<file path="src/rtl/ppu_line_doubler_if.sv">
// Pixel-side bus of the PPU line doubler: PPU write port, VGA read request and
// the scan-converted output. dbg_state mirrors the controller state for checkers.
interface ppu_line_doubler_if #(
  parameter int PIX_W = 6
);
  logic             ppu_pix_valid;
  logic [7:0]       ppu_x;
  logic [8:0]       ppu_y;
  logic [PIX_W-1:0] ppu_pix;
  logic             vga_pix_en;
  logic [9:0]       draw_x;
  logic [9:0]       draw_y;
  logic [PIX_W-1:0] pix_out;
  logic             pix_active;
  logic             underrun;
  logic [7:0]       underrun_cnt;
  logic [1:0]       dbg_state;

  // Strobe semantics, no back-pressure: ppu_pix_valid and vga_pix_en are each
  // valid for exactly one cycle per pixel and are always accepted.
  modport master (
    output ppu_pix_valid, ppu_x, ppu_y, ppu_pix, vga_pix_en, draw_x, draw_y,
    input  pix_out, pix_active, underrun, underrun_cnt, dbg_state
  );

  modport slave (
    input  ppu_pix_valid, ppu_x, ppu_y, ppu_pix, vga_pix_en, draw_x, draw_y,
    output pix_out, pix_active, underrun, underrun_cnt, dbg_state
  );
endinterface

</file>
<file path="src/rtl/ppu_line_doubler.sv">
// Ping-pong line buffer that replays each 256-pixel PPU line twice, each pixel
// twice, as a 512x480 window in 640x480 VGA timing, with stale-line detection.
module ppu_line_doubler #(
  parameter int LINE_W = 256,
  parameter int LINES = 240,
  parameter int H_OFFSET = 64,
  parameter int PIX_W = 6,
  parameter logic [PIX_W-1:0] BACKDROP = PIX_W'('h0F)
) (
  input  logic              Clk,
  input  logic              reset_rtl_0,
  ppu_line_doubler_if.slave bus
);

  localparam logic [9:0] WIN_X0    = 10'(H_OFFSET);
  localparam logic [9:0] WIN_X1    = 10'(H_OFFSET + 2 * LINE_W);
  localparam logic [9:0] WIN_ROWS  = 10'(2 * LINES);
  localparam logic [8:0] NUM_LINES = 9'(LINES);
  localparam logic [7:0] LAST_X    = 8'(LINE_W - 1);

  typedef enum logic [1:0] {
    WAIT_FRAME = 2'd0,
    FILL       = 2'd1,
    RUN        = 2'd2
  } state_t;

  logic [PIX_W-1:0] mem [2*LINE_W];

  state_t           state_q, state_d;
  logic [1:0]       bank_valid_q, bank_valid_d;
  logic [1:0][8:0]  line_tag_q, line_tag_d;
  logic             line_ok_q, line_ok_d;
  logic             underrun_q, underrun_d;
  logic [7:0]       underrun_cnt_q, underrun_cnt_d;
  logic             s1_vld_q, s1_vld_d;
  logic             s1_win_q, s1_win_d;
  logic             s1_stale_q, s1_stale_d;
  logic             s1_run_q, s1_run_d;
  logic [8:0]       s1_addr_q, s1_addr_d;
  logic [PIX_W-1:0] pix_out_q, pix_out_d;
  logic             pix_active_q, pix_active_d;

  logic             wr_en;
  logic             in_win;
  logic [7:0]       src_x;
  logic [8:0]       src_y;
  logic             rd_bank;
  logic             row_start;
  logic             line_chk;
  logic             line_ok_now;
  logic [PIX_W-1:0] rd_data;

  assign wr_en     = bus.ppu_pix_valid && (bus.ppu_y < NUM_LINES);
  assign in_win    = (bus.draw_x >= WIN_X0) && (bus.draw_x < WIN_X1) && (bus.draw_y < WIN_ROWS);
  assign src_x     = 8'((bus.draw_x - WIN_X0) >> 1);
  assign src_y     = bus.draw_y[9:1];
  assign rd_bank   = src_y[0];
  assign row_start = bus.vga_pix_en && (bus.draw_x == WIN_X0) &&
                     (bus.draw_y < WIN_ROWS) && (state_q == RUN);
  assign line_chk  = bank_valid_q[rd_bank] && (line_tag_q[rd_bank] == src_y);
  // The first window pixel of a row already uses the freshly evaluated verdict.
  assign line_ok_now = row_start ? line_chk : line_ok_q;

  // Registered address feeds the array; the output register captures the value
  // before any write on the same edge, so collisions return the old pixel.
  assign rd_data = mem[s1_addr_q];

  always_ff @(posedge Clk) begin
    if (wr_en) begin
      mem[{bus.ppu_y[0], bus.ppu_x}] <= bus.ppu_pix;
    end
  end

  always_comb begin
    state_d        = state_q;
    bank_valid_d   = bank_valid_q;
    line_tag_d     = line_tag_q;
    line_ok_d      = line_ok_now;
    underrun_d     = underrun_q;
    underrun_cnt_d = underrun_cnt_q;
    s1_vld_d       = bus.vga_pix_en;
    s1_win_d       = in_win;
    s1_stale_d     = !line_ok_now;
    s1_run_d       = (state_q == RUN);
    s1_addr_d      = {rd_bank, src_x};
    pix_out_d      = pix_out_q;
    pix_active_d   = pix_active_q;

    if (wr_en) begin
      if (bus.ppu_x == 8'd0) begin
        bank_valid_d[bus.ppu_y[0]] = 1'b0;
      end
      if (bus.ppu_x == LAST_X) begin
        bank_valid_d[bus.ppu_y[0]] = 1'b1;
        line_tag_d[bus.ppu_y[0]]   = bus.ppu_y;
      end
    end

    case (state_q)
      WAIT_FRAME: if (bus.ppu_pix_valid && bus.ppu_x == 8'd0 && bus.ppu_y == 9'd0) state_d = FILL;
      FILL:       if (wr_en && bus.ppu_x == LAST_X && bus.ppu_y == 9'd0) state_d = RUN;
      RUN:        state_d = RUN;
      default:    state_d = WAIT_FRAME;
    endcase

    // Only the first replay of a source line counts, so each stale line counts once.
    if (row_start && !line_chk && !bus.draw_y[0]) begin
      underrun_d = 1'b1;
      if (underrun_cnt_q != 8'hFF) begin
        underrun_cnt_d = underrun_cnt_q + 8'd1;
      end
    end

    if (s1_vld_q) begin
      pix_out_d    = '0;
      pix_active_d = 1'b0;
      if (s1_run_q && s1_win_q) begin
        pix_active_d = 1'b1;
        pix_out_d    = s1_stale_q ? BACKDROP : rd_data;
      end
    end
  end

  always_ff @(posedge Clk) begin
    if (reset_rtl_0) begin
      state_q        <= WAIT_FRAME;
      bank_valid_q   <= 2'b00;
      line_tag_q     <= '0;
      line_ok_q      <= 1'b0;
      underrun_q     <= 1'b0;
      underrun_cnt_q <= 8'd0;
      s1_vld_q       <= 1'b0;
      s1_win_q       <= 1'b0;
      s1_stale_q     <= 1'b0;
      s1_run_q       <= 1'b0;
      s1_addr_q      <= 9'd0;
      pix_out_q      <= '0;
      pix_active_q   <= 1'b0;
    end else begin
      state_q        <= state_d;
      bank_valid_q   <= bank_valid_d;
      line_tag_q     <= line_tag_d;
      line_ok_q      <= line_ok_d;
      underrun_q     <= underrun_d;
      underrun_cnt_q <= underrun_cnt_d;
      s1_vld_q       <= s1_vld_d;
      s1_win_q       <= s1_win_d;
      s1_stale_q     <= s1_stale_d;
      s1_run_q       <= s1_run_d;
      s1_addr_q      <= s1_addr_d;
      pix_out_q      <= pix_out_d;
      pix_active_q   <= pix_active_d;
    end
  end

  assign bus.pix_out      = pix_out_q;
  assign bus.pix_active   = pix_active_q;
  assign bus.underrun     = underrun_q;
  assign bus.underrun_cnt = underrun_cnt_q;
  assign bus.dbg_state    = state_q;

endmodule

</file>
<file path="src/flat_wrapper.sv">
// flat-port wrapper written by rule: the top's interface ports become plain ports
module ppu_line_doubler_flat 
#(
  parameter int LINE_W = 256,
  parameter int LINES = 240,
  parameter int H_OFFSET = 64,
  parameter int PIX_W = 6,
  parameter logic [PIX_W-1:0] BACKDROP = PIX_W'('h0F)
)
  (Clk, reset_rtl_0, bus_ppu_pix_valid, bus_ppu_x, bus_ppu_y, bus_ppu_pix, bus_vga_pix_en, bus_draw_x, bus_draw_y, bus_pix_out, bus_pix_active, bus_underrun, bus_underrun_cnt, bus_dbg_state);
  ppu_line_doubler_if #(.PIX_W(PIX_W)) bus_i ();
  input  logic Clk;
  input  logic reset_rtl_0;
  input wire logic [$bits(bus_i.ppu_pix_valid)-1:0] bus_ppu_pix_valid;
  input wire logic [$bits(bus_i.ppu_x)-1:0] bus_ppu_x;
  input wire logic [$bits(bus_i.ppu_y)-1:0] bus_ppu_y;
  input wire logic [$bits(bus_i.ppu_pix)-1:0] bus_ppu_pix;
  input wire logic [$bits(bus_i.vga_pix_en)-1:0] bus_vga_pix_en;
  input wire logic [$bits(bus_i.draw_x)-1:0] bus_draw_x;
  input wire logic [$bits(bus_i.draw_y)-1:0] bus_draw_y;
  output wire logic [$bits(bus_i.pix_out)-1:0] bus_pix_out;
  output wire logic [$bits(bus_i.pix_active)-1:0] bus_pix_active;
  output wire logic [$bits(bus_i.underrun)-1:0] bus_underrun;
  output wire logic [$bits(bus_i.underrun_cnt)-1:0] bus_underrun_cnt;
  output wire logic [$bits(bus_i.dbg_state)-1:0] bus_dbg_state;
  assign bus_i.ppu_pix_valid = bus_ppu_pix_valid;
  assign bus_i.ppu_x = bus_ppu_x;
  assign bus_i.ppu_y = bus_ppu_y;
  assign bus_i.ppu_pix = bus_ppu_pix;
  assign bus_i.vga_pix_en = bus_vga_pix_en;
  assign bus_i.draw_x = bus_draw_x;
  assign bus_i.draw_y = bus_draw_y;
  assign bus_pix_out = bus_i.pix_out;
  assign bus_pix_active = bus_i.pix_active;
  assign bus_underrun = bus_i.underrun;
  assign bus_underrun_cnt = bus_i.underrun_cnt;
  assign bus_dbg_state = bus_i.dbg_state;
  ppu_line_doubler #(.LINE_W(LINE_W), .LINES(LINES), .H_OFFSET(H_OFFSET), .PIX_W(PIX_W), .BACKDROP(BACKDROP)) u_core (.Clk(Clk), .reset_rtl_0(reset_rtl_0), .bus(bus_i));
endmodule
</file>
<file path="config.mk">
export PLATFORM = asap7
export DESIGN_NAME = ppu_line_doubler_flat
export DESIGN_NICKNAME = d
export VERILOG_FILES = /design/src/rtl/ppu_line_doubler_if.sv /design/src/rtl/ppu_line_doubler.sv /design/src/flat_wrapper.sv
export SDC_FILE = /design/constraint.sdc
export NUM_CORES = 2
export LEC_CHECK = 0
export BUFFER_PORTS_ARGS = -buffer_cell BUFx3_ASAP7_75t_R
export CAP_MARGIN = 20
export CORE_ASPECT_RATIO = 2
export CORE_MARGIN = 1.5
export CORE_UTILIZATION = 50
export CORNER = BC
export CTS_CLUSTER_SIZE = 20
export DETAILED_ROUTE_END_ITERATION = 8
export GPL_TIMING_DRIVEN = 0
export PLACE_DENSITY_LB_ADDON = 0.1
export SKIP_LAST_GASP = 1
export SYNTH_ARGS = -nofsm -noshare
export SYNTH_HDL_FRONTEND = slang
export SYNTH_SLANG_ARGS = --single-unit
</file>
<file path="constraint.sdc">
# times in ps, capacitances in fF
create_clock -name Clk -period 433 [get_ports Clk]
set_input_delay 21.65 -clock Clk [delete_from_list [all_inputs] [get_ports Clk]]
set_output_delay 21.65 -clock Clk [all_outputs]
set_load 1 [all_outputs]
</file>
# [Word-level counts from Yosys, hierarchy flattened]
# Memory sizes are Yosys's and may differ from the RTL's. A register that Yosys moved wholly into a read port is not among the register bits.
# Index checks and enable logic that the tools add are counted.
[totals] register_bits=43 latchBits=0 ramBits=3072 rom_bits=0 in_bits=47 output_inout_bits=18 word_cells=80 n_memories=1
[mem_list] memory="u_core.mem" words=512 word_bits=6 read_ports=1 rd_clocked_by_memory_dff=1 write_ports=1 line="ppu_line_doubler.sv:27" source="logic [PIX_W-1:0] mem [2*LINE_W];"
[classes] add_sub_neg=2 multipliers=0 n_div=0 n_lt_le_gt_ge=7 n_eq_ne=8 shift=0 n_mux=22 n_bitwise=3 reduce_logical=24
[ops] operator="9-bit two-way mux" n=4
[ops] operator="18-bit bitwise mux" n=1
[ops] operator="1-bit logical AND" n=15
[ops] operator="6-bit two-way mux" n=2
[ops] operator="10-bit by 7-bit == test with 1-bit output (second input constant)" n=1
[ops] operator="10-bit by 7-bit greater-or-equal comparator with 1-bit output (second input constant)" n=1
[ops] operator="10-bit less-than comparator (second input constant)" n=1
[ops] operator="10-bit by 9-bit less-than comparator with 1-bit output (second input constant)" n=1
[ops] operator="2-bit two-way mux" n=5
[ops] operator="9-bit demux with 1-bit select" n=1
[ops] operator="9-bit == test" n=1
[ops] operator="9-bit zero test" n=1
[ops] operator="9-bit by 8-bit less-than comparator with 1-bit output (second input constant)" n=1
[ops] operator="9-bit by 7-bit subtractor with 9-bit output (second input constant)" n=1
[ops] operator="8-bit by 1-bit adder with 8-bit output (second input constant)" n=1
[ops] operator="8-bit == test (second input constant)" n=1
[ops] operator="8-bit zero test" n=1
[ops] operator="8-bit != test (second input constant)" n=1
[ops] operator="1-bit two-way mux" n=7
[ops] operator="2-bit case mux with 3 select lines" n=1
[ops] operator="2-bit AND reduction" n=3
[ops] operator="1-bit by 2-bit less-than comparator with 1-bit output (second input constant)" n=2
[ops] operator="2-bit by 1-bit != test with 1-bit output (second input constant)" n=2
[ops] operator="1-bit zero test" n=3
[ops] operator="8 further kinds" n=8

# [Longest topological paths before layout]
[logic_depth] ltp_word=10 depth_mapped=13

# [Least setup slack after synthesis]
# Ideal clock, no wire load.
[synth_path] kind="flip-flop to flip-flop" from="register with a tool-made name" to="register u_core.pix_out_q[0], in the netlist u_core.bus.pix_out[0]" arrival_time_ps=256.5 path_slack_ps=161.3 stages_incl_launch_ff=13 path_buffers=4 synth_period_minus_slack_ps=271.7 path_cell_list="DFFHQNx1 -> BUFx12f -> INVx4 -> BUFx6f -> BUFx3 -> BUFx2 -> OA211x2 -> AOI211x1 -> OA33x2 -> AOI211x1 -> OR4x1 -> OAI21x1 -> OA31x2"
[synth_rtl] element="end signal: assignment" line="ppu_line_doubler.sv:151" source="pix_out_q <= pix_out_d;"
[synth_rtl] element="end: declaration" line="ppu_line_doubler.sv:40" source="logic [PIX_W-1:0] pix_out_q, pix_out_d;"

==> flow_summary.yaml <==
status:
  status: "finished, violations left"
  violations: "max-slew violations, negative setup slack"
hold_path:
  min_path_type: "reg -> reg"
drt:
  route.m3.wl_um: 56090
  drt_wl_total_um: 140500
  highest_layer: "M7"
  viasPerCell: 11.23
  wire_per_inst_um: 7.783
  remaining_drc_errors: 0
  vias: 202700
  detail_route.iter0.violations: 6075
  m2_length_um: 27850
  wl_m4_um: 25820
  firstDrtPassIters: 7
  postRouteAntennaNets: 0
sta:
  skew_ps: 11.15
  finalCritPeriodShare: 1.116
  drv_slew: 5
  fin_crit_ps: 483.4
  fmax_mhz: 2069
  worstMarginPinSlew_ps: 330.6
  hold_viol: 0
  setup_slack_ps: -50.41
  rsz0062_at_grt: "yes"
  whs_ps: 41.00
  slew_headroom: -0.03325
  finalSetupViolations: 6
placed_design:
  dpl.hpwl_um: 98640
  postPlaceCellArea_um2: 2187
  portBuffers: 54
  gp_congestion: 0.9000
floorplan:
  start_util: 0.5023
  die_x_um: 49.45
  core_area_um2: 4296
  placementRows: 343
  die_area_um2: 4742
  chipHeight_um: 95.90
  pin_count: 65
setup_path:
  required_ps: 554
  crit_top_cell: "OA211x2"
  cpMaxStageDelayCell: "OA211x2"
  worstPathArrival_ps: 605
  worst_path_largest_cell_delay_ps: 53
  path_class: "reg -> reg"
  cp-start-kind: "register"
  crit_chain: "BUFx12 -> BUFx12f -> BUFx2 -> BUFx3 -> OA211x2 -> OR4x1 -> OA211x2 -> OA211x2 -> OA33x2 -> AO31x2"
  endpoint_kind: "register"
  worstPathMaxFanout: 11
power_and_ir_drop:
  combPwrFrac: 0.139
  p_sw_frac: 0.2718
  power_switching_w: 0.006705
  p_clk_frac: 0.405
  internal-power_w: 0.01796
  seqPwrFrac: 0.455
  power.leakage_nw: 1674
  powerDensity_nw_per_um2: 10650
  irDropWorstVdd_v: 0.006842
yosys:
  async_flop_share: 0
  syn_nets: 16490
  synthDistinctLibCells: 42
  syn_area_per_cell_um2: 0.1312
  synth_area_um2: 2158
  synth-seq-area-share: 0.4222
  ys_warn_count: 1
  ys_seq_elements: 3124
  synth_flop_cell: "DFFHQNx1"
  syn_inst: 16440
clock_network:
  clock_latency_ps: 131
  clockBufferDepth: 4
  clk_pin_slew_ps: 13
  htreeDepth: 4
  cts_buffers: 182
  cts.sinks: 3124
  cts_tree: "built"
  clockRootBuffer: "BUFx24"
grt:
  gr-total-overflow: 0
  grt_pass1_wl_um: 166400
  track_usage: 0.3387
  grt_max_degree: 21
  grt_pass1_vias: 149000
finish:
  n_fill_cell: 22500
  fin_nets: 17240
  design_area_um2: 2316
  final_util: 0.5391
  num_antenna_cells: 0
  drive_above_1_share: 0.4124
  syn_to_final_growth_pct: 7.342
job:
  maxCapViolations: 0
[power by group through the flow]
stage	Sequential (W)	Clock, W	Combinational (W)
CTS	0.0113	0.00970	0.00312
finish	0.0112	0.0100	0.00344
floorplan	0.0116	0	0.00170
global placement	0.0116	0	0.00300
global route	0.0112	0.00998	0.00321
detailed placement	0.0116	0	0.00300
[sequential cells by signal, summed over array words and instances, names as in the netlist, named ones only]
| register | flops |
|---|---|
| u_core.bus.pix_out | 6 |
| u_core.bank_valid_q | 2 |
| u_core.line_ok_q | 1 |
| u_core.bus.pix_active | 1 |
| u_core.s1_win_q | 1 |
| u_core.line_tag_q | 18 |
| u_core.s1_stale_q | 1 |
| u_core.mem | 3072 |
| u_core.s1_vld_q | 1 |
| u_core.bus.underrun_cnt | 8 |
| u_core.bus.dbg_state | 2 |
| u_core.bus.underrun | 1 |
| u_core.s1_run_q | 1 |
[logic make-up (layout without fill, tap and decap cells)]
| group | count (synthesis) | after routing | synth area share |
|---|---|---|---|
| AND/OR/NAND/NOR | 5537 | 5537 | 0.2253 |
| buffers and inverters | 2260 | 3015 | 0.06914 |
| flip-flops | 3124 | 3124 | 0.4222 |
| AO/OA/AOI/OAI | 5507 | 5507 | 0.2823 |
| XOR/XNOR | 14 | 14 | 0.001041 |
[timing repair]
action | CTS | global route
setup buffers | 21 | 12
gates cloned | 1 | 1
gates resized for setup | 296 | 78
pin swaps | 27 | 14
endpoints found under the hold margin | 2988 | 0
hold buffers | 487 | 0
endpoints found under the setup margin | 6 | 6
[cell usage after synthesis, types with 11 or more instances]
cell         n  area (um2)
AND3x1     557       48.73
AO32x1      15       1.750
BUFx3      161       14.08
OR3x1       33       2.887
OA211x2    840       97.98
OR2x2      691       60.45
NOR2x1     138       12.07
OR4x1       77       7.859
INVx1      700       30.62
AND2x2     350       30.62
AO21x1    1038       90.80
OA33x2     108       15.75
AO221x1    163       23.77
BUFx2     1366       99.58
AND4x1      17       1.735
OA221x2     70       16.33
BUFx6f      18       2.624
OAI21x1    294       34.29
OA21x2    2629       268.3
AOI21x1     11       1.283
DFFHQNx1  3124       911.0
AO33x2      47       6.853
AOI211x1   267       46.71
NAND2x1   3664       320.5
[final cells by class]
| type | count | area, um2 | area share |
|---|---|---|---|
| clock inverter | 4 | 1.079 | 0.0004658 |
| tap | 858 | 25.02 | 0.01080 |
| inverter | 702 | 30.79 | 0.01330 |
| clock buffer | 188 | 81.55 | 0.03521 |
| sequential | 3124 | 911.0 | 0.3933 |
| buffer | 1545 | 125.2 | 0.05406 |
| multi-input combinational | 11060 | 1098 | 0.4740 |
| timing repair buffer | 576 | 43.74 | 0.01889 |
[through the flow]
stage          power [W]  worst slack [ps]  instances  TNS (ps)
6_report         0.02467            -50.41      18060    -268.6
2_1_floorplan    0.01330             161.3      16440         0
5_1_grt          0.02442            -14.19      18060    -39.65
3_5_place_dp     0.01462            -67.89      17350    -304.7
4_1_cts          0.02407            -1.043      18050    -2.048
3_3_place_gp     0.01462            -68.06      17350    -306.0
[placed cells by master, fill, tap and decap left out, types with 294 or more instances in the layout]
cell      count
INVx1       700
AND3x1      557
OA211x2     840
AND2x2      349
OR2x2       691
AO21x1     1037
OA21x2     2629
BUFx2      1746
OAI21x1     294
DFFHQNx1   3123
NAND2x1    3663
[worst max-delay path, delay by kind of cell (launching register included)]
family	cells	cell delay (ps)
simple gates	1	40
flops	1	39
buf+inv	4	129
compound gates	5	171
[layer usage]
| layer | global-route usage | up-vias |
|---|---|---|
| M7 | 0.03934 | - |
| M6 | 0.01192 | 348 |
| M5 | 0.3851 | 1318 |
| M4 | 0.2313 | 9376 |
| M3 | 0.5869 | 26550 |
| M2 | 0.4734 | 108200 |
| M1 | - | 56970 |
[worst paths after layout]
kind	start	endpoint	slack (ps)	cells after the start
max	register	u_core.bus.pix_out[4]	-50	10
min	u_core.bus.underrun_cnt[7]	u_core.bus.underrun_cnt[7]	41	1
max reg2reg	register	u_core.bus.pix_out[4]	-50	10
min reg2reg	u_core.bus.underrun_cnt[7]	u_core.bus.underrun_cnt[7]	41	1
Note: power is estimated with default switching activity, not from simulation.
